<file path="src/rtl/alu_share_arbiter_pkg.sv">
// Shared constants for the ALU-sharing arbiter: operation codes, port ids,
// and the output-stage state encoding.
package alu_share_arbiter_pkg;

  localparam logic [2:0] ALU_ADD  = 3'b000;
  localparam logic [2:0] ALU_SUB  = 3'b001;
  localparam logic [2:0] ALU_OR   = 3'b010;
  localparam logic [2:0] ALU_AND  = 3'b011;
  localparam logic [2:0] ALU_SRL  = 3'b100;
  localparam logic [2:0] ALU_SLL  = 3'b101;
  localparam logic [2:0] ALU_SRA  = 3'b110;
  localparam logic [2:0] ALU_NONE = 3'b111;

  localparam logic [2:0] CMP_EQ  = 3'b000;
  localparam logic [2:0] CMP_SLT = 3'b001;
  localparam logic [2:0] CMP_SGT = 3'b010;
  localparam logic [2:0] CMP_ULT = 3'b011;
  localparam logic [2:0] CMP_UGT = 3'b100;
  localparam logic [2:0] CMP_NE  = 3'b101;

  localparam logic PORT0 = 1'b0;
  localparam logic PORT1 = 1'b1;

  typedef enum logic {
    OUT_EMPTY = 1'b0,
    OUT_FULL  = 1'b1
  } out_state_e;

endpackage

</file>
<file path="src/rtl/alu_share_arbiter_alu.sv">
// Combinational 32-bit ALU plus comparator; shifts act on operand B.
module alu_share_arbiter_alu
  import alu_share_arbiter_pkg::*;
(
  input  logic [31:0] i_a,
  input  logic [31:0] i_b,
  input  logic [4:0]  i_shamt,
  input  logic [2:0]  i_aluop,
  input  logic [2:0]  i_cmpop,
  output logic [31:0] o_result,
  output logic        o_cmp
);

  // ALU datapath, 32-bit wraparound
  always_comb begin
    o_result = '0;
    case (i_aluop)
      ALU_ADD: o_result = i_a + i_b;
      ALU_SUB: o_result = i_a - i_b;
      ALU_OR:  o_result = i_a | i_b;
      ALU_AND: o_result = i_a & i_b;
      ALU_SRL: o_result = i_b >> i_shamt;
      ALU_SLL: o_result = i_b << i_shamt;
      ALU_SRA: o_result = 32'($signed(i_b) >>> i_shamt);
      default: o_result = '0;
    endcase
  end

  // Comparator; unused codes yield 0
  always_comb begin
    o_cmp = 1'b0;
    case (i_cmpop)
      CMP_EQ:  o_cmp = (i_a == i_b);
      CMP_SLT: o_cmp = ($signed(i_a) < $signed(i_b));
      CMP_SGT: o_cmp = ($signed(i_a) > $signed(i_b));
      CMP_ULT: o_cmp = (i_a < i_b);
      CMP_UGT: o_cmp = (i_a > i_b);
      CMP_NE:  o_cmp = (i_a != i_b);
      default: o_cmp = 1'b0;
    endcase
  end

endmodule

</file>
<file path="src/rtl/alu_share_arbiter.sv">
// Two-port round-robin arbiter in front of one shared ALU. The winner's result
// is registered and returned on its response channel the cycle after accept.
module alu_share_arbiter
  import alu_share_arbiter_pkg::*;
#(
  parameter int CNT_W = 16
) (
  input  logic             clk,
  input  logic             reset,
  input  logic             req_valid_0,
  input  logic             req_valid_1,
  output logic             req_ready_0,
  output logic             req_ready_1,
  input  logic [31:0]      opa_0,
  input  logic [31:0]      opb_0,
  input  logic [4:0]       shamt_0,
  input  logic [2:0]       aluop_0,
  input  logic [2:0]       cmpop_0,
  input  logic [31:0]      opa_1,
  input  logic [31:0]      opb_1,
  input  logic [4:0]       shamt_1,
  input  logic [2:0]       aluop_1,
  input  logic [2:0]       cmpop_1,
  output logic             rsp_valid_0,
  output logic             rsp_valid_1,
  input  logic             rsp_ready_0,
  input  logic             rsp_ready_1,
  output logic [31:0]      rsp_result,
  output logic             rsp_cmp,
  output logic [CNT_W-1:0] grant_cnt_0,
  output logic [CNT_W-1:0] grant_cnt_1
);

  out_state_e        r_state, w_state_nxt;
  logic              r_owner;
  logic              r_rr_ptr;
  logic [31:0]       r_result;
  logic              r_cmp;
  logic [CNT_W-1:0]  r_cnt_0, r_cnt_1;

  logic              w_drain, w_can_grant;
  logic              w_grant_0, w_grant_1;
  logic              w_xfer;
  logic [31:0]       w_a, w_b, w_alu_res;
  logic [4:0]        w_shamt;
  logic [2:0]        w_aluop, w_cmpop;
  logic              w_alu_cmp;

  // Slot frees when empty or when the owner drains this same cycle; gating
  // with reset keeps req_ready low while reset is asserted.
  assign w_drain     = (r_state == OUT_FULL) &
                       ((r_owner == PORT1) ? rsp_ready_1 : rsp_ready_0);
  assign w_can_grant = ~reset & ((r_state == OUT_EMPTY) | w_drain);

  // Lone requester wins; on contention rr_ptr names the winner
  assign w_grant_0   = req_valid_0 & (~req_valid_1 | (r_rr_ptr == PORT0));
  assign w_grant_1   = req_valid_1 & (~req_valid_0 | (r_rr_ptr == PORT1));
  assign req_ready_0 = w_can_grant & w_grant_0;
  assign req_ready_1 = w_can_grant & w_grant_1;
  assign w_xfer      = req_ready_0 | req_ready_1;

  // Operand mux keyed on the port-1 grant (port 0 otherwise)
  assign w_a     = w_grant_1 ? opa_1   : opa_0;
  assign w_b     = w_grant_1 ? opb_1   : opb_0;
  assign w_shamt = w_grant_1 ? shamt_1 : shamt_0;
  assign w_aluop = w_grant_1 ? aluop_1 : aluop_0;
  assign w_cmpop = w_grant_1 ? cmpop_1 : cmpop_0;

  alu_share_arbiter_alu u_alu (
    .i_a      (w_a),
    .i_b      (w_b),
    .i_shamt  (w_shamt),
    .i_aluop  (w_aluop),
    .i_cmpop  (w_cmpop),
    .o_result (w_alu_res),
    .o_cmp    (w_alu_cmp)
  );

  // Output-stage occupancy register
  always_ff @(posedge clk or posedge reset) begin
    if (reset) r_state <= OUT_EMPTY;
    else       r_state <= w_state_nxt;
  end

  // New transfer fills the slot; a drain alone empties it
  always_comb begin
    w_state_nxt = r_state;
    if (w_xfer)       w_state_nxt = OUT_FULL;
    else if (w_drain) w_state_nxt = OUT_EMPTY;
  end

  // Response valids follow occupancy and owner
  always_comb begin
    rsp_valid_0 = (r_state == OUT_FULL) & (r_owner == PORT0);
    rsp_valid_1 = (r_state == OUT_FULL) & (r_owner == PORT1);
  end

  // Result capture, owner and round-robin pointer update on transfer
  always_ff @(posedge clk or posedge reset) begin
    if (reset) begin
      r_owner  <= PORT0;
      r_rr_ptr <= PORT0;
      r_result <= '0;
      r_cmp    <= 1'b0;
    end else if (w_xfer) begin
      r_owner  <= req_ready_1;
      r_rr_ptr <= ~req_ready_1;
      r_result <= w_alu_res;
      r_cmp    <= w_alu_cmp;
    end
  end

  // Saturating per-port grant counters
  always_ff @(posedge clk or posedge reset) begin
    if (reset) begin
      r_cnt_0 <= '0;
      r_cnt_1 <= '0;
    end else begin
      if (req_ready_0 && (r_cnt_0 != {CNT_W{1'b1}})) r_cnt_0 <= r_cnt_0 + CNT_W'(1);
      if (req_ready_1 && (r_cnt_1 != {CNT_W{1'b1}})) r_cnt_1 <= r_cnt_1 + CNT_W'(1);
    end
  end

  assign rsp_result  = r_result;
  assign rsp_cmp     = r_cmp;
  assign grant_cnt_0 = r_cnt_0;
  assign grant_cnt_1 = r_cnt_1;

endmodule

</file>
<file path="config.mk">
export PLATFORM = ihp-sg13g2
export DESIGN_NAME = alu_share_arbiter
export DESIGN_NICKNAME = d
export VERILOG_FILES = /design/src/rtl/alu_share_arbiter_pkg.sv /design/src/rtl/alu_share_arbiter_alu.sv /design/src/rtl/alu_share_arbiter.sv
export SDC_FILE = /design/constraint.sdc
export NUM_CORES = 1
export LEC_CHECK = 0
export BUFFER_PORTS_ARGS = -buffer_cell sg13g2_buf_2
export CAP_MARGIN = 20
export CORE_MARGIN = 20
export CORE_UTILIZATION = 45
export DETAILED_ROUTE_END_ITERATION = 6
export PLACE_DENSITY = 0.64
export SYNTH_ARGS = -nofsm -noshare
export SYNTH_HDL_FRONTEND = slang
export SYNTH_SLANG_ARGS = --single-unit
</file>
<file path="constraint.sdc">
create_clock -name clk -period 7.5 [get_ports clk]
set_input_delay 0 -clock clk [delete_from_list [all_inputs] [get_ports clk]]
set_output_delay 0 -clock clk [all_outputs]
set_load 0.005 [all_outputs]
</file>
<file path="ihp-sg13g2_excerpts/config.mk">
# Some lines of ihp-sg13g2/config.mk
# A value set with ?= is a default, which the design's own settings replace.
export DONT_USE_CELLS += \
sg13g2_lgcp_1 \
sg13g2_sighold \
sg13g2_slgcp_1 \
sg13g2_dfrbp_2
export IO_PLACER_V ?= Metal2
export IO_PLACER_H ?= Metal3
export MIN_ROUTING_LAYER    ?= Metal2
export MAX_ROUTING_LAYER    ?= Metal5
</file>
<file path="ihp-sg13g2_excerpts/tech.lef">
# Some lines of ihp-sg13g2/lef/sg13g2_tech.lef
LAYER Metal2
  TYPE ROUTING ;
  DIRECTION VERTICAL ;
  PITCH 0.48 ;
  WIDTH 0.20 ;
END Metal2
LAYER Metal3
  TYPE ROUTING ;
  DIRECTION HORIZONTAL ;
  PITCH 0.42 ;
  WIDTH 0.20 ;
END Metal3
LAYER Metal4
  TYPE ROUTING ;
  DIRECTION VERTICAL ;
  PITCH 0.48 ;
  WIDTH 0.20 ;
END Metal4
LAYER Metal5
  TYPE ROUTING ;
  DIRECTION HORIZONTAL ;
  PITCH 0.42 ;
  WIDTH 0.20 ;
END Metal5
# Some lines of ihp-sg13g2/lef/sg13g2_stdcell.lef
SITE CoreSite
  CLASS CORE ;
  SIZE 0.48 BY 3.78 ;
END CoreSite
</file>
<file path="ihp-sg13g2_excerpts/setRC.tcl">
# Some lines of ihp-sg13g2/setRC.tcl
# kohm/um and pF/um, for estimates until the routed wires are extracted.
set_layer_rc -layer Metal2 -resistance 2.53519E-03 -capacitance 1.69121E-04
set_layer_rc -layer Metal3 -resistance 1.54329E-03 -capacitance 1.82832E-04
set_layer_rc -layer Metal4 -resistance 6.31424E-04 -capacitance 1.66454E-04
set_layer_rc -layer Metal5 -resistance 6.84051E-04 -capacitance 8.57431E-05
set_wire_rc -signal -resistance 2.07259E-03 -capacitance 1.73072E-04
set_wire_rc -clock -resistance 2.48603E-03 -capacitance 1.44812E-04
</file>
<file path="ihp-sg13g2_excerpts/cells.lib">
/* An excerpt, not the whole library; the values are those that the flow read. It holds, for a
   selection of cell families, the type with the most total area after synthesis (run 1). Some cells
   of the worst setup path after layout (run 1) are included. Some of that path's arcs have their
   delay table, with only the index points near the path's slews and loads. Where several tables fit
   an arc's edges, the slowest sets its delay; tables that set no delay on this path are left out.
   Further tables are examples, with their first few index points only. Other cells, attributes and
   tables are omitted. */
/* ihp-sg13g2/lib/sg13g2_stdcell_typ_1p20V_25C.lib */
library (sg13g2_stdcell_typ_1p20V_25C) {
  delay_model : table_lookup;
  capacitive_load_unit (1,pf);
  leakage_power_unit : "1pW";
  time_unit : "1ns";
  voltage_unit : "1V";
  nom_temperature : 25;
  nom_voltage : 1.2;
  operating_conditions (sg13g2_stdcell_typ_1p20V_25C) {
    process : 1;
    temperature : 25;
    voltage : 1.2;
  }
  lu_table_template (TIMING_DELAY_7x7ds1) {
    variable_1 : input_net_transition;
    variable_2 : total_output_net_capacitance;
  }
  power_lut_template (passive_POWER_7x1ds1) {
    variable_1 : input_transition_time;
  }
  cell (sg13g2_a21oi_1) {
    area : 9.072;
    cell_leakage_power : 114.477;
    pin (Y) {
      direction : "output";
      function : "!((A1*A2)+B1)";
    }
    pin (A1) {
      direction : "input";
      capacitance : 0.00301392;
    }
    pin (A2) {
      direction : "input";
      capacitance : 0.00304949;
    }
    pin (B1) {
      direction : "input";
      capacitance : 0.00287829;
    }
  }
  cell (sg13g2_a221oi_1) {
    area : 14.5152;
    pin (Y) {
      direction : "output";
      function : "!((A1*A2)+(B1*B2)+C1)";
      timing () {
        related_pin : "B2";
        timing_sense : negative_unate;
        timing_type : combinational;
        when : "(A1 * !A2 * B1 * !C1)";
        cell_rise (TIMING_DELAY_7x7ds1) {
          index_1 ("0.0186, 0.0966");
          index_2 ("0.001, 0.0234, 0.039");
          values ( \
            "0.107336, 0.3069, 0.444153", \
            "0.136267, 0.33759, 0.475176" \
          );
        }
      }
    }
    pin (A1) {
      direction : "input";
      capacitance : 0.00296655;
    }
    pin (A2) {
      direction : "input";
      capacitance : 0.00300247;
    }
    pin (B1) {
      direction : "input";
      capacitance : 0.00292453;
    }
    pin (B2) {
      direction : "input";
      capacitance : 0.00302059;
    }
    pin (C1) {
      direction : "input";
      capacitance : 0.0028559;
    }
  }
  cell (sg13g2_and4_1) {
    area : 14.5152;
    pin (X) {
      direction : "output";
      function : "(A*B*C*D)";
      timing () {
        related_pin : "C";
        timing_sense : positive_unate;
        timing_type : combinational;
        cell_rise (TIMING_DELAY_7x7ds1) {
          index_1 ("0.0966, 0.174, 0.3294, 0.6408");
          index_2 ("0.001, 0.0234, 0.039");
          values ( \
            "0.163985, 0.247489, 0.292928", \
            "0.185561, 0.270213, 0.315775", \
            "0.219531, 0.307341, 0.353256", \
            "0.270197, 0.363509, 0.410133" \
          );
        }
      }
    }
    pin (A) {
      direction : "input";
      capacitance : 0.00236977;
    }
    pin (B) {
      direction : "input";
      capacitance : 0.00249579;
    }
    pin (C) {
      direction : "input";
      capacitance : 0.00249119;
    }
    pin (D) {
      direction : "input";
      capacitance : 0.00249915;
    }
  }
  cell (sg13g2_buf_1) {
    area : 7.2576;
    pin (X) {
      direction : "output";
      function : "A";
      timing () {
        related_pin : "A";
        timing_sense : positive_unate;
        timing_type : combinational;
        cell_rise (TIMING_DELAY_7x7ds1) {
          index_1 ("0.0186, 0.0966, 0.174, 0.3294");
          index_2 ("0.0234, 0.039");
          values ( \
            "0.115315, 0.158891", \
            "0.149228, 0.192875", \
            "0.170779, 0.214343", \
            "0.202704, 0.246186" \
          );
        }
      }
    }
    pin (A) {
      direction : "input";
      capacitance : 0.00226339;
    }
  }
  cell (sg13g2_dfrbpq_1) {
    area : 48.9888;
    cell_leakage_power : 510.516;
    pin (Q) {
      direction : "output";
      function : "IQ";
      timing () {
        related_pin : "CLK";
        timing_sense : non_unate;
        timing_type : rising_edge;
        cell_fall (TIMING_DELAY_7x7ds1) {
          index_1 ("0.0186, 0.0966, 0.174");
          index_2 ("0.001, 0.0234, 0.039");
          values ( \
            "0.154285, 0.209118, 0.243731", \
            "0.191894, 0.246853, 0.281603", \
            "0.217177, 0.272107, 0.306819" \
          );
        }
      }
    }
    pin (CLK) {
      direction : "input";
      capacitance : 0.00276968;
      internal_power () {
        rise_power (passive_POWER_7x1ds1) {
          index_1 ("0.0186, 0.0966, 0.174");
          values ( \
            "0.0110468, 0.0106605, 0.0106869" \
          );
        }
      }
    }
    pin (D) {
      direction : "input";
      capacitance : 0.00141962;
    }
    pin (RESET_B) {
      direction : "input";
      capacitance : 0.00508666;
    }
    ff (IQ,IQN) {
      clear : "RESET_B'";
      clocked_on : "CLK";
      next_state : "D";
    }
  }
  cell (sg13g2_nand2_1) {
    area : 7.2576;
    cell_leakage_power : 81.2456;
    pin (Y) {
      direction : "output";
      function : "!(A*B)";
    }
    pin (A) {
      direction : "input";
      capacitance : 0.00288593;
    }
    pin (B) {
      direction : "input";
      capacitance : 0.00297812;
    }
  }
  cell (sg13g2_nand2_2) {
    area : 10.8864;
    pin (Y) {
      direction : "output";
      function : "!(A*B)";
      timing () {
        related_pin : "B";
        timing_sense : negative_unate;
        timing_type : combinational;
        cell_rise (TIMING_DELAY_7x7ds1) {
          index_1 ("0.0966, 0.174");
          index_2 ("0.001, 0.0468");
          values ( \
            "0.0487727, 0.133504", \
            "0.0611994, 0.168046" \
          );
        }
      }
    }
    pin (A) {
      direction : "input";
      capacitance : 0.00559162;
    }
    pin (B) {
      direction : "input";
      capacitance : 0.00571313;
    }
  }
  cell (sg13g2_nor2_2) {
    area : 10.8864;
    pin (Y) {
      direction : "output";
      function : "!(A+B)";
      timing () {
        related_pin : "B";
        timing_sense : negative_unate;
        timing_type : combinational;
        cell_rise (TIMING_DELAY_7x7ds1) {
          index_1 ("0.0186, 0.0966, 0.174");
          index_2 ("0.0234, 0.039, 0.0648");
          values ( \
            "0.0993172, 0.144975, 0.219761", \
            "0.133242, 0.179925, 0.255235", \
            "0.161613, 0.212425, 0.289809" \
          );
        }
      }
    }
    pin (A) {
      direction : "input";
      capacitance : 0.00580332;
    }
    pin (B) {
      direction : "input";
      capacitance : 0.00560432;
    }
  }
  cell (sg13g2_o21ai_1) {
    area : 9.072;
    cell_leakage_power : 126.64;
    pin (Y) {
      direction : "output";
      function : "!((A1+A2)*B1)";
      timing () {
        related_pin : "A1";
        timing_sense : negative_unate;
        timing_type : combinational;
        cell_fall (TIMING_DELAY_7x7ds1) {
          index_1 ("0.0966, 0.174, 0.3294, 0.6408, 1.263");
          index_2 ("0.001, 0.0234");
          values ( \
            "0.0732122, 0.176555", \
            "0.089886, 0.206298", \
            "0.11147, 0.254549", \
            "0.137592, 0.328458", \
            "0.166737, 0.433131" \
          );
        }
      }
    }
    pin (A1) {
      direction : "input";
      capacitance : 0.00337155;
    }
    pin (A2) {
      direction : "input";
      capacitance : 0.0033406;
    }
    pin (B1) {
      direction : "input";
      capacitance : 0.00320963;
    }
  }
}
</file>
Word-level counts from Yosys, hierarchy flattened --
Index checks and enable logic that the tools add are counted.
Operators by class: shift-type cells 3, bitwise operators 21, multiplexer cells 10, add/sub/neg operators 4, magnitude comparators 4, reductions and logical operators 5, equal/unequal tests 15
Operator list (number):
- $pmux W32 S7 | 1
- $gt A32 B32 Y1 | 2
- $lt A32 B32 Y1 | 2
- $mux W32 | 2
- $add A16 B1 Y16 const B | 2
- $add A32 B32 Y32 | 1
- $and A32 B32 Y32 | 1
- $eq A32 B32 Y1 | 1
- $ne A16 B16 Y1 const B | 2
- $ne A32 B32 Y1 | 1
- $or A32 B32 Y32 | 1
- $shl A32 B5 Y32 | 1
- $shr A32 B5 Y32 | 1
- $sshr A32 B5 Y32 | 1
- $sub A32 B32 Y32 | 1
- $eq A3 B3 Y1 const B | 5
- $eq A3 B2 Y1 const B | 4
- $and A1 B1 Y1 | 8
- $not A1 Y1 | 7
- $eq A3 B1 Y1 const B | 2
- $logic_not A3 Y1 | 2
- $mux W3 | 2
- $pmux W1 S6 | 1
- $mux W5 | 1
- 4 further kinds | 10
Word-level totals: register bits after elaboration 68, output and inout port bits 69

Depth between registers and ports, before layout --
Gate-level depths: netlist (run 1).
depth after elaboration 7, mapped depth 26

Hierarchy --
Synthesis (run 1) repeated with hierarchy kept, for this count alone.
Unflattened totals: cells, all modules 1681, area, all modules 20619.4 µm²
By module, submodules not included:
- alu_share_arbiter_alu | seq. area each 0.0 µm², cells each 1367, times used 1, area an instance 13839.0 µm²
- alu_share_arbiter | seq. area each 3331.2 µm², cells each 314, times used 1, area an instance 6780.4 µm²

Worst setup path after synthesis (run 1) --
Ideal clock, no wire load.
path type register -> register, from register r_rr_ptr, to register r_result[27] (netlist: rsp_result[27]), stages on the path, launching flop included 24, path slack 4.849 ns, arrival time 2.516 ns, path buffers 7, path through dfrbpq_1 > nand2b_2 > buf_8 > buf_8 > and3_2 > a21oi_1 > xnor2_1 > buf_4 > and4_1 > buf_2 > nand4_1 > nand3_1 > buf_4 > a221oi_1 > buf_4 > nor3_2 > a21oi_1 > or4_1 > buf_2 > nand2_2 > o21ai_1 > a221oi_1 > and4_1 > a221oi_1
Between the ends: longest elaborated chain between the ends 5
RTL lines:
- start, declared | RTL line alu_share_arbiter.sv:36 | logic r_rr_ptr;
- start signal, assigned | RTL line alu_share_arbiter.sv:107 | r_rr_ptr <= ~req_ready_1;
- $or A1 B1 Y1 / $not A1 Y1 (equally long branches) | RTL line alu_share_arbiter.sv:57, alu_share_arbiter.sv:56
- $and A1 B1 Y1 / $or A1 B1 Y1 (equally long branches) | RTL line alu_share_arbiter.sv:57, alu_share_arbiter.sv:56
- $mux W32 (tied with other cells) | RTL line alu_share_arbiter.sv:63 | assign w_a = w_grant_1 ? opa_1 : opa_0;
- $sub A32 B32 Y32 (tied with other cells) | RTL line alu_share_arbiter_alu.sv:19 | ALU_SUB: o_result = i_a - i_b;
- $pmux W32 S7 / $or A1 B1 Y1 (equally long branches) | RTL line alu_share_arbiter_alu.sv:17, alu_share_arbiter.sv:60
- end signal, assigned | RTL line alu_share_arbiter.sv:108 | r_result <= w_alu_res;
- end, declared | RTL line alu_share_arbiter.sv:37 | logic [31:0] r_result;
Several ways; a longest one is shown, not always the timed one. A chain may end at the register's enable or synchronous reset.

Final worst setup path (run 1) --
from register r_rr_ptr, to register r_cmp (netlist: rsp_cmp)
Between the ends: longest elaborated chain between the ends 5
RTL lines:
- $or A1 B1 Y1 / $not A1 Y1 (equally long branches) | RTL line alu_share_arbiter.sv:57, alu_share_arbiter.sv:56
- $and A1 B1 Y1 / $or A1 B1 Y1 (equally long branches) | RTL line alu_share_arbiter.sv:57, alu_share_arbiter.sv:56
- $mux W32 (tied with other cells) | RTL line alu_share_arbiter.sv:63
- $gt A32 B32 Y1 (tied with other cells) | RTL line alu_share_arbiter_alu.sv:37 | CMP_UGT: o_cmp = (i_a > i_b);
- $pmux W1 S6 / $or A1 B1 Y1 (equally long branches) | RTL line alu_share_arbiter_alu.sv:32, alu_share_arbiter.sv:60
- end signal, assigned | RTL line alu_share_arbiter.sv:109 | r_cmp <= w_alu_cmp;
- end, declared | RTL line alu_share_arbiter.sv:38 | logic r_cmp;
Several ways; a longest one is shown, not always the timed one.

Cells and area after synthesis (run 1), for the excerpt's cell types --
Instances and area:
- dfrbpq_1 | number 68, total area 3331.2 µm²
- o21ai_1 | number 251, total area 2277.1 µm²
- a21oi_1 | number 212, total area 1923.3 µm²
- nand2_1 | number 205, total area 1487.8 µm²
- buf_1 | number 163, total area 1183.0 µm²
- a221oi_1 | number 66, total area 958.0 µm²
- and4_1 | number 7, total area 101.6 µm²
- nand2_2 | number 5, total area 54.4 µm²
- nor2_2 | number 4, total area 43.5 µm²
- other types (32) | number 979, total area 10757.2 µm²
- total | number 1960, total area 22117.2 µm²

Worst setup path after layout (run 1), arc by arc --
Extracted parasitics: loads include the wires, and delays are computed at the effective capacitance, not at the whole load.
Start of the path: path type register -> register, clock arrival at the launching flip-flop 0.2925 ns
Arcs:
- dfrbpq_1 | timing arc CLK to Q, edge in and out rise to fall, wire delay to the input 0.0000 ns, input slew 0.0277 ns, load capacitance 0.0125 pF, arc delay 0.1867 ns
- nand2b_2 | timing arc A_N to Y, edge in and out fall to fall, wire delay to the input 0.0001 ns, input slew 0.0466 ns, load capacitance 0.0474 pF, arc delay 0.2019 ns
- nand2_2 | timing arc B to Y, edge in and out fall to rise, wire delay to the input 0.0025 ns, input slew 0.1504 ns, load capacitance 0.0315 pF, arc delay 0.1238 ns
- buf_1 | timing arc A to X, edge in and out rise to rise, wire delay to the input 0.0005 ns, input slew 0.0984 ns, load capacitance 0.0355 pF, arc delay 0.1831 ns
- buf_1 | timing arc A to X, edge in and out rise to rise, wire delay to the input 0.0010 ns, input slew 0.1504 ns, load capacitance 0.0245 pF, arc delay 0.1671 ns
- buf_1 | timing arc A to X, edge in and out rise to rise, wire delay to the input 0.0004 ns, input slew 0.1067 ns, load capacitance 0.0310 pF, arc delay 0.1732 ns
- buf_1 | timing arc A to X, edge in and out rise to rise, wire delay to the input 0.0003 ns, input slew 0.1324 ns, load capacitance 0.0306 pF, arc delay 0.1790 ns
- a21oi_1 | timing arc A2 to Y, edge in and out rise to fall, wire delay to the input 0.0001 ns, input slew 0.1309 ns, load capacitance 0.0298 pF, arc delay 0.2168 ns
- nor3_1 | timing arc A to Y, edge in and out fall to rise, wire delay to the input 0.0002 ns, input slew 0.1886 ns, load capacitance 0.0074 pF, arc delay 0.1791 ns
- nor4_1 | timing arc C to Y, edge in and out rise to fall, wire delay to the input 0.0000 ns, input slew 0.1452 ns, load capacitance 0.0123 pF, arc delay 0.1103 ns
- a221oi_1 | timing arc B2 to Y, edge in and out fall to rise, wire delay to the input 0.0002 ns, input slew 0.0732 ns, load capacitance 0.0251 pF, arc delay 0.3429 ns
- o21ai_1 | timing arc A1 to Y, edge in and out rise to fall, wire delay to the input 0.0004 ns, input slew 0.3655 ns, load capacitance 0.0101 pF, arc delay 0.1750 ns
- a221oi_1 | timing arc A2 to Y, edge in and out fall to rise, wire delay to the input 0.0002 ns, input slew 0.1158 ns, load capacitance 0.0093 pF, arc delay 0.2285 ns
- and4_1 | timing arc C to X, edge in and out rise to rise, wire delay to the input 0.0001 ns, input slew 0.1808 ns, load capacitance 0.0161 pF, arc delay 0.2438 ns
- a21oi_2 | timing arc B1 to Y, edge in and out rise to fall, wire delay to the input 0.0005 ns, input slew 0.0895 ns, load capacitance 0.0297 pF, arc delay 0.0863 ns
- o21ai_1 | timing arc A1 to Y, edge in and out fall to rise, wire delay to the input 0.0006 ns, input slew 0.1078 ns, load capacitance 0.0282 pF, arc delay 0.2925 ns
- a21oi_1 | timing arc A2 to Y, edge in and out rise to fall, wire delay to the input 0.0006 ns, input slew 0.3017 ns, load capacitance 0.0058 pF, arc delay 0.1430 ns
- nor2_2 | timing arc B to Y, edge in and out fall to rise, wire delay to the input 0.0000 ns, input slew 0.0861 ns, load capacitance 0.0338 pF, arc delay 0.1593 ns
- mux2_1 | timing arc S to X, edge in and out rise to fall, wire delay to the input 0.0006 ns, input slew 0.1558 ns, load capacitance 0.0037 pF, arc delay 0.1963 ns
- a221oi_1 | timing arc A2 to Y, edge in and out fall to rise, wire delay to the input 0.0000 ns, input slew 0.0374 ns, load capacitance 0.0079 pF, arc delay 0.1878 ns
- o21ai_1 | timing arc A1 to Y, edge in and out rise to fall, wire delay to the input 0.0001 ns, input slew 0.1649 ns, load capacitance 0.0024 pF, arc delay 0.0951 ns
At the end point: arrival time 4.1728 ns, required time 7.6673 ns, path slack 3.4944 ns

==> results of run 1 <==
[logic make-up after synthesis]
kind of cell / count (synthesis) / synth area share
muxes: 90 / 0.0856
DFF: 68 / 0.151
xor gates and xnor gates: 90 / 0.0591
buffers and inverters: 328 / 0.125
and+or+nand+nor: 743 / 0.287
AOI/OAI and AO/OA: 641 / 0.293
[worst min-delay path, stage by stage]
cell and delay, ps:
buf_2 50, mux2_1 110, or3_1 90, o21ai_1 50
[report_power, final]
part           internal, W  switching [W]
logic             0.000498       0.000841
registers         0.000646      0.0000525
clock network     0.000323       0.000135
[per-layer routing]
metal	track usage	up-vias
Metal1	-	7188
Metal2	0.274	6923
Metal3	0.224	615
Metal4	0.00390	16
Metal5	0.000752	-
[placed cells by master (no fill, tap or decap), types with 2 or more instances in the layout]
master         count
nor2b_1           17
or3_1             12
buf_16            16
and4_1             7
dlygate4sd3_1      2
and3_1            14
buf_2            224
nand4_1           15
mux4_1            13
nand2b_1          51
and3_2             5
nor4_1            17
inv_1             78
a221oi_1          66
or4_1              5
nor3_1            36
nor3_2             3
nor2_2             4
mux2_1            76
inv_2              2
nand2_2            5
o21ai_1          251
a22oi_1           57
xnor2_1           64
a21oi_2            4
or2_1             30
nand3b_1           8
nand2_1          205
a21o_1            51
nand3_1           73
dfrbpq_1          68
and2_1            45
buf_1            172
a21oi_1          212
xor2_1            26
nor2_1           189
[area by class of cell]
| type | count | area, um^2 |
|---|---|---|
| flip-flops and latches | 68 | 3330 |
| inverters | 69 | 385 |
| repair buffers | 398 | 3310 |
| clock buffers | 17 | 749 |
| multi-input cells | 1564 | 16000 |
| clock inverters | 12 | 65.3 |
| fillers | 2988 | 23800 |
[how the worst max path moves through the flow]
stage | slack, ps | end | startpoint
after floorplan | 4850 | rsp_result[27]$_DFFE_PP0P_ | r_rr_ptr$_DFFE_PP0P_
after global placement | 3740 | rsp_cmp$_DFFE_PP0P_ | r_rr_ptr$_DFFE_PP0P_
after detailed placement | 3590 | rsp_cmp$_DFFE_PP0P_ | r_rr_ptr$_DFFE_PP0P_
after CTS | 3570 | rsp_cmp$_DFFE_PP0P_ | r_rr_ptr$_DFFE_PP0P_
after global routing | 3200 | rsp_cmp$_DFFE_PP0P_ | r_rr_ptr$_DFFE_PP0P_
final | 3490 | rsp_cmp$_DFFE_PP0P_ | r_rr_ptr$_DFFE_PP0P_
[per-stage QoR]
step,instances,area (um^2),power [W]
finish,2128,23900,0.00250
global route,2128,23900,0.00264
CTS,2128,23900,0.00247
detailed placement,2097,23000,0.00201
global placement,2097,23000,0.00199
floorplan,1960,22100,0.00161
[state kept, by name, indices dropped and copies added (netlist names)]
register	cells
r_rr_ptr	1
r_state	1
grant_cnt_1	16
grant_cnt_0	16
rsp_cmp	1
r_owner	1
rsp_result	32
[repair_timing]
| item | in CTS | in global routing |
|---|---|---|
| setup buffers | 0 | 0 |
| hold endpoints to repair | 3 | 0 |
| resized for setup | 0 | 0 |
| hold buffers | 2 | 0 |
==> impl_metrics.ini, run 1 <==
[clocking]
path_clk_slew_ps = 30
cts_sinks = 68
tritoncts = built
root_buffer = buf_8
clk_latency_ps = 290
cts-htree-levels = 4
numCtsBuffers = 17
clock_path_buffers = 2

[finish]
final_util = 0.501
nNetsFinal = 2274
drive_gt1_frac = 0.126
syn_to_final_growth_pct = 7.90
antennaDiodeCount = 0

[critical_path]
end_kind = register
crit_chain = nand2b_2 -> nand2_2 -> buf_1 -> buf_1 -> buf_1 -> buf_1 -> a21oi_1 -> nor3_1 -> nor4_1 -> a221oi_1 -> o21ai_1 -> a221oi_1 -> and4_1 -> a21oi_2 -> o21ai_1 -> a21oi_1 -> nor2_2 -> mux2_1 -> a221oi_1 -> o21ai_1
slowest_stage = a221oi_1
arrival_ps = 4170
critPathTopFamily = compound AO/OA/AOI/OAI gates
worstSetupPathType = register to register
required_ps = 7670
r2r-start = r_rr_ptr$_DFFE_PP0P_
cp.depth = 20
crit_buf_inv = 4
worst_r2r_endpoint = rsp_cmp$_DFFE_PP0P_
max_stage_delay_ps = 340
crit_fanout = 7
cp_common_cell = buf_1
critPathLaunchType = register
reg2regPathDepth = 20
r2r_setup_slack_ps = 3490

[synth]
syn_avg_cell_area_um2 = 11.3
synth_nets = 2116
yosys.area.top_type = dfrbpq_1
syn_inst = 1960
synthFlopType = dfrbpq_1
yosysWarnings = 1
synth_top_area_frac = 0.151
synth.top_cells.by_area = dfrbpq_1, o21ai_1, a21oi_1
syn-cell-area_um2 = 22100
synth_seq_area_share = 0.151
synth-seq-cells = 68
synth_cell_types = 41
synth_most_common_cell = o21ai_1
synth_commonest_cells = o21ai_1, a21oi_1, nand2_1

[floorplanning]
die_area_um2 = 68500
rows = 57
die_x_um = 262
pin_count = 225
start_util = 0.464
taps = 0
core_area_um2 = 47700
die_h_um = 262

[status]
status = finished, violations left
violations = fanout limit

[placement]
finalWeightedCongestion = 0.603
dp_slack_ps = 3590
port_buffers = 224
dp_hpwl_mm = 57.7

[global_route]
overflow = 0
grt_pass1_vias = 14200
grt_pass1_wl_mm = 99.3
antenna_found_initial = 0
grt_util_all_layers = 0.125
grt_start_max_net_pins = 17

[sta]
tightest_slew_ps = 637
max_freq_mhz = 250
slew_headroom = 0.746
period_needed_ps = 4010
finalCritPeriodShare = 0.534
fin_worst_skew_ps = 7.40
maxSlewViolCount = 0
drv_fanout = 1
hold_violations = 0
whs_ps = 46.6
setup_viol = 0
rsz0062_at_grt = no
setup_ws_ps = 3490
tns_ps = 0

[min_path]
hold_class = input port to register
hp-start = cmpop_1[1]
min_to = rsp_cmp$_DFFE_PP0P_
whs_path_depth = 4

[run]
maxCapViolCount = 0

[detailed_routing]
route.detailed.drc = 0
routed-wl-metal4_mm = 3.88
drtIter0Drc = 1039
dr.pass1.iters = 5
dr_total_vias = 14700
wire_per_inst_um = 31.7
via_per_inst = 6.93
ant_nets = 0
wirelength_mm = 67.4
route.metal3.wl_mm = 34.1
wl_metal2_mm = 29.2
top_layer_used = Metal5

[power_and_ir_drop]
leakage_nw = 1590
peakVddDrop_uv = 5140
p_per_area_nw_per_um2 = 105
No activity file was read; power rests on OpenSTA's default activity.
==> run 2: changes to the inputs <==
--- a/config.mk
+++ b/config.mk
@@ -10,7 +10,7 @@
 export CORE_MARGIN = 20
 export CORE_UTILIZATION = 45
 export DETAILED_ROUTE_END_ITERATION = 6
-export PLACE_DENSITY = 0.64
+export PLACE_DENSITY = 0.66
 export SYNTH_ARGS = -nofsm -noshare
 export SYNTH_HDL_FRONTEND = slang
 export SYNTH_SLANG_ARGS = --single-unit
==> constraint.sdc (replaced) <==
create_clock -name clk -period 3.55 [get_ports clk]
set_input_delay 0 -clock clk [delete_from_list [all_inputs] [get_ports clk]]
set_output_delay 0 -clock clk [all_outputs]
set_load 0.005 [all_outputs]
==> run 2 against run 1 <==
Clock power up 110%; register-to-register slack worse by 3300 ps; sequential share of layout area down 0.13 points; non-clock buffer count up 28; the run still ends with fanout limit unresolved; critical path type unchanged; die area unchanged; largest power group unchanged; critical path depth down 1; global-route usage up 0.18 points; combinational power up 110%; cell area up 0.96%.
==> impl_metrics.ini, run 2 (synthesis results as in run 1) <==
[status]
status = finished, violations left
violations = fanout limit

[global_route]
grt_pass1_wl_mm = 101
antenna_found_initial = 0
overflow = 0
metal2_usage = 0.272
grt_start_max_net_pins = 17
grt_pass1_vias = 14600
busiest_layer = Metal2
grt_util_all_layers = 0.126
metal3_usage = 0.230
grt_use_metal4 = 0.00736

[critical_path]
critPathLaunchType = register
crit_chain = nor2b_2 -> buf_1 -> buf_2 -> o21ai_1 -> nand2_1 -> buf_1 -> o21ai_1 -> a221oi_1 -> a21oi_1 -> nand3_1 -> a221oi_1 -> nor4_1 -> or4_1 -> nor2_2 -> nand2_2 -> o21ai_1 -> xnor2_1 -> a221oi_1 -> a21oi_1
r2r_setup_slack_ps = 200
end_kind = register
max_stage_delay_ps = 400
arrival_ps = 3510
crit_fanout = 8
required_ps = 3710
slowest_stage = a221oi_1
worstSetupPathType = register to register

[floorplanning]
rows = 57
core_area_um2 = 47700
pin_count = 225
taps = 0
die_x_um = 262
die_area_um2 = 68500
start_util = 0.464
die_h_um = 262

[power_and_ir_drop]
p_per_area_nw_per_um2 = 220
leakage_nw = 1570
peakVddDrop_uv = 6710
p_total_w = 0.00530

[placement]
finalWeightedCongestion = 0.635
dp_hpwl_mm = 58.3
port_buffers = 224
postPlaceCellArea_um2 = 23200

[sta]
slew_headroom = 0.801
finalCritPeriodShare = 0.943
period_needed_ps = 3350
max_freq_mhz = 299
tightest_slew_ps = 500
setup_viol = 0
maxSlewViolCount = 0
fin_worst_skew_ps = 12.4
drv_fanout = 1
hold_violations = 0

[finish]
antennaDiodeCount = 0
final_common_cell = o21ai_1
nNetsFinal = 2302
multi_input_area_um2 = 16000
final_util = 0.505
largest_reg_flops = 32
final_cell_mix = o21ai_1, buf_2, a21oi_1
fin_area_um2 = 24100
fill_cells = 3027
syn_to_final_growth_pct = 8.93
ff_latch_area_um2 = 3330
drive_gt1_frac = 0.131

[clocking]
clk_latency_ps = 300
path_clk_slew_ps = 30
cts-htree-levels = 4
cts_sinks = 68
clock_path_buffers = 2
root_buffer = buf_8
tritoncts = built
numCtsBuffers = 17

[detailed_routing]
dr_total_vias = 14900
dr.pass1.iters = 5
wire_per_inst_um = 31.6
ant_nets = 0
drtIter0Drc = 1456
via_per_inst = 6.89
wirelength_mm = 68.1
route.detailed.drc = 0

[run]
maxCapViolCount = 0

[min_path]
hold_class = input port to register
## run 2: cell types whose count changed in the layout (fill, tap and decap cells not counted)
cell | before | now
dlygate4sd3_1 | 2 | 1
nor4_2 | 0 | 1
buf_2 | 224 | 237
buf_1 | 172 | 188
nor4_1 | 17 | 16
## run 2: worst paths after layout
path                                            start                         end  cells after the start
min                                        cmpop_1[1]         rsp_cmp$_DFFE_PP0P_                      4
min in group asynchronous                       reset  grant_cnt_1[4]$_DFFE_PP0P_                      2
max reg2reg                      r_rr_ptr$_DFFE_PP0P_  rsp_result[26]$_DFFE_PP0P_                     19
max in group asynchronous                       reset  rsp_result[26]$_DFFE_PP0P_                      5
min reg2reg                grant_cnt_1[4]$_DFFE_PP0P_  grant_cnt_1[4]$_DFFE_PP0P_                      1
max                              r_rr_ptr$_DFFE_PP0P_  rsp_result[26]$_DFFE_PP0P_                     19
## run 2: what timing repair did
item	in CTS	in global routing
hold buffers	1	0
endpoints found under the hold margin	1	0
setup buffers	0	5
gates resized for setup	0	3
setup endpoints to repair	0	7
## run 2: critical path: cells and delay by family (launching register included)
family	cells	cell delay, ps
DFF	1	200
AOI/OAI and AO/OA	8	1380
and+or+nand+nor	7	1050
xor gates and xnor gates	1	110
buffers and inverters	3	480
## run 2: power by group
group / internal, W / switching [W]
clock network: 0.000683 / 0.000280
logic: 0.00107 / 0.00179
registers: 0.00136 / 0.000109
## run 2: area by class of cell
cell class / count / share of cell area
inverter: 69 / 0.0160
clock buffer: 17 / 0.0311
multi-input combinational: 1564 / 0.665
sequential: 68 / 0.138
timing repair buffer: 426 / 0.147
clock inverter: 12 / 0.00271
## run 2: layer usage
| metal | share of wire | vias to the layer above | wire (um) |
|---|---|---|---|
| Metal1 | - | 7245 | - |
| Metal2 | 0.43 | 6889 | 29000 |
| Metal3 | 0.50 | 698 | 34200 |
| Metal4 | 0.067 | 31 | 4540 |
| Metal5 | 0.0043 | - | 291 |
## run 2: metrics by stage
stage	hold slack [ps]	std cells	TNS [ps]	setup slack (ps)
finish	16.5	2156	0	203
global route	19.6	2156	-4.32	-4.32
floorplan	149	1960	0	899
detailed placement	239	2121	0	136
global placement	238	2121	0	241
CTS	1.09	2151	0	165
==> run 3: changes to the inputs <==
--- a/config.mk
+++ b/config.mk
@@ -7,10 +7,12 @@
 export LEC_CHECK = 0
 export BUFFER_PORTS_ARGS = -buffer_cell sg13g2_buf_2
 export CAP_MARGIN = 20
+export CELL_PAD_IN_SITES_DETAIL_PLACEMENT = 0
+export CELL_PAD_IN_SITES_GLOBAL_PLACEMENT = 1
 export CORE_MARGIN = 20
-export CORE_UTILIZATION = 45
+export CORE_UTILIZATION = 41
 export DETAILED_ROUTE_END_ITERATION = 6
-export PLACE_DENSITY = 0.66
+export PLACE_DENSITY = 0.8
 export SYNTH_ARGS = -nofsm -noshare
 export SYNTH_HDL_FRONTEND = slang
 export SYNTH_SLANG_ARGS = --single-unit
==> run 3 against run 2 <==
The run still ends with fanout limit unresolved; setup slack better by 83 ps; final cell count increased by 0.37%; sequential cell count did not move; worst hold slack better by 28 ps; maximum frequency increased by 2.6%; largest cell class unchanged; die area up 8.2%; largest power group unchanged; critical path type unchanged; via count down 0.62%; clock skew fell by 4.2 ps; wire length rose by 1.7%.
==> impl_metrics.ini, run 3 (synthesis results as in run 1) <==
[floorplanning]
taps = 0
core_area_um2 = 52600
die_area_um2 = 74100
pin_count = 225
die_x_um = 272
rows = 60
start_util = 0.421
die_h_um = 272

[power_and_ir_drop]
clkPwrFrac = 0.179
p_total_w = 0.00532
sw_frac_of_total = 0.410
leakage_nw = 1870
comb_power_share = 0.544
p_sw_w = 0.00218
p_per_area_nw_per_um2 = 220
p_int_w = 0.00314
power_frac_seq = 0.276
peakVddDrop_uv = 6950

[detailed_routing]
dr.pass1.iters = 5
wirelength_mm = 69.2
route.detailed.drc = 0
dr_total_vias = 14800
wire_per_inst_um = 32.0
via_per_inst = 6.83
ant_nets = 0
drtIter0Drc = 1116

[sta]
max_freq_mhz = 306
rsz0062_at_grt = no
hold_violations = 0
drv_fanout = 1
fin_worst_skew_ps = 8.22
finalCritPeriodShare = 0.919
period_needed_ps = 3260
slew_headroom = 0.699
tightest_slew_ps = 755
maxSlewViolCount = 0
setup_viol = 0
tns_ps = 0

[global_route]
grt_pass1_vias = 14600
overflow = 0
grt_start_max_net_pins = 17
antenna_found_initial = 0
grt_util_all_layers = 0.119
grt_pass1_wl_mm = 102

[critical_path]
end_kind = register
worstSetupPathType = register to register
crit_fanout = 8
required_ps = 3710
arrival_ps = 3430
critPathLaunchType = register

[finish]
largest_reg_flops = 32
drive_gt1_frac = 0.135
antennaDiodeCount = 0
final_cell_mix = o21ai_1, buf_2, a21oi_1
syn_to_final_growth_pct = 9.47
nNetsFinal = 2310
fill_cells = 3389
final_common_cell = o21ai_1

[clocking]
path_clk_slew_ps = 30
cts-htree-levels = 4
numCtsBuffers = 17
cts_sinks = 68
root_buffer = buf_8
clock_path_buffers = 2
clk_latency_ps = 290
tritoncts = built

[min_path]
hold_class = input port to register

[placement]
finalWeightedCongestion = 0.585
port_buffers = 224
dp_hpwl_mm = 60.0

[run]
maxCapViolCount = 0

[status]
violations = fanout limit
status = finished, violations left
-- run 3: changes by cell type in the layout (fill, tap and decap cells not counted), sizes merged --
cell  before  now
buf      442  450
-- run 3: worst max-delay path: stages, from the launching register on --
cell and delay [ps]:
dfrbpq_1 200, nor2b_2 50, nor2_2 220, buf_2 220
mux2_1 250, xnor2_1 240, and4_1 240, nand4_1 140
nand3_1 130, a221oi_1 100, buf_2 120, buf_1 90
nor3_2 150, a21oi_1 80, or4_1 270, nand2_2 70
o21ai_1 110, xnor2_1 130, a221oi_1 240, a21oi_1 60
-- run 3: layout make-up --
class | instances | area (um^2) | area share
clock buffer | 17 | 749 | 0.0309
sequential | 68 | 3330 | 0.138
multi-input combinational | 1564 | 16000 | 0.662
clock inverter | 12 | 65.3 | 0.00270
inverter | 69 | 385 | 0.0159
timing repair buffer | 434 | 3660 | 0.151
-- run 3: final timing paths --
kind | from | to | slack (ps) | cells after the start
hold / removal | cmpop_1[1] | rsp_cmp$_DFFE_PP0P_ | 40 | 4
min in group asynchronous | reset | grant_cnt_1[12]$_DFFE_PP0P_ | 50 | 2
setup / recovery | r_rr_ptr$_DFFE_PP0P_ | rsp_result[26]$_DFFE_PP0P_ | 290 | 19
setup reg to reg | r_rr_ptr$_DFFE_PP0P_ | rsp_result[26]$_DFFE_PP0P_ | 290 | 19
max in group asynchronous | reset | rsp_result[28]$_DFFE_PP0P_ | 2700 | 5
hold reg to reg | grant_cnt_1[4]$_DFFE_PP0P_ | grant_cnt_1[4]$_DFFE_PP0P_ | 290 | 1
-- run 3: per-stage QoR --
stage | hold WS, ps | instance area (um^2) | cells | utilization | setup slack, ps
detailed placement | 247 | 23300 | 2128 | 0.444 | 224
global placement | 244 | 23300 | 2128 | 0.444 | 330
global route | 31.7 | 24200 | 2164 | 0.460 | 5.56
floorplan | 149 | 22100 | 1960 | - | 899
CTS | 15.8 | 24200 | 2158 | 0.460 | 205
finish | 44.4 | 24200 | 2164 | 0.460 | 286
-- run 3: power by group through the flow --
| stage | Clock, W | Sequential (W) | Combinational, W |
|---|---|---|---|
| 4_1_cts | 0.000965 | 0.00148 | 0.00283 |
| 2_1_floorplan | 0 | 0.00145 | 0.00196 |
| 3_5_place_dp | 0 | 0.00148 | 0.00282 |
| 6_report | 0.000955 | 0.00147 | 0.00290 |
| 3_3_place_gp | 0 | 0.00147 | 0.00280 |
| 5_1_grt | 0.000995 | 0.00150 | 0.00315 |
-- run 3: per-layer routing --
layer,track usage,vias to the layer above,part of all wire,wire length [um]
Metal1,-,7258,-,-
Metal2,0.255,6922,0.43,29500
Metal3,0.217,579,0.51,35300
Metal4,0.00770,12,0.063,4340
Metal5,0,-,0.0011,78
-- run 3: what timing repair did --
action,4_1_cts,5_1_grt
setup buffers,0,6
hold buffers,1,0
endpoints found under the hold margin,1,0
gates resized for setup,0,1
endpoints found under the setup margin,0,7
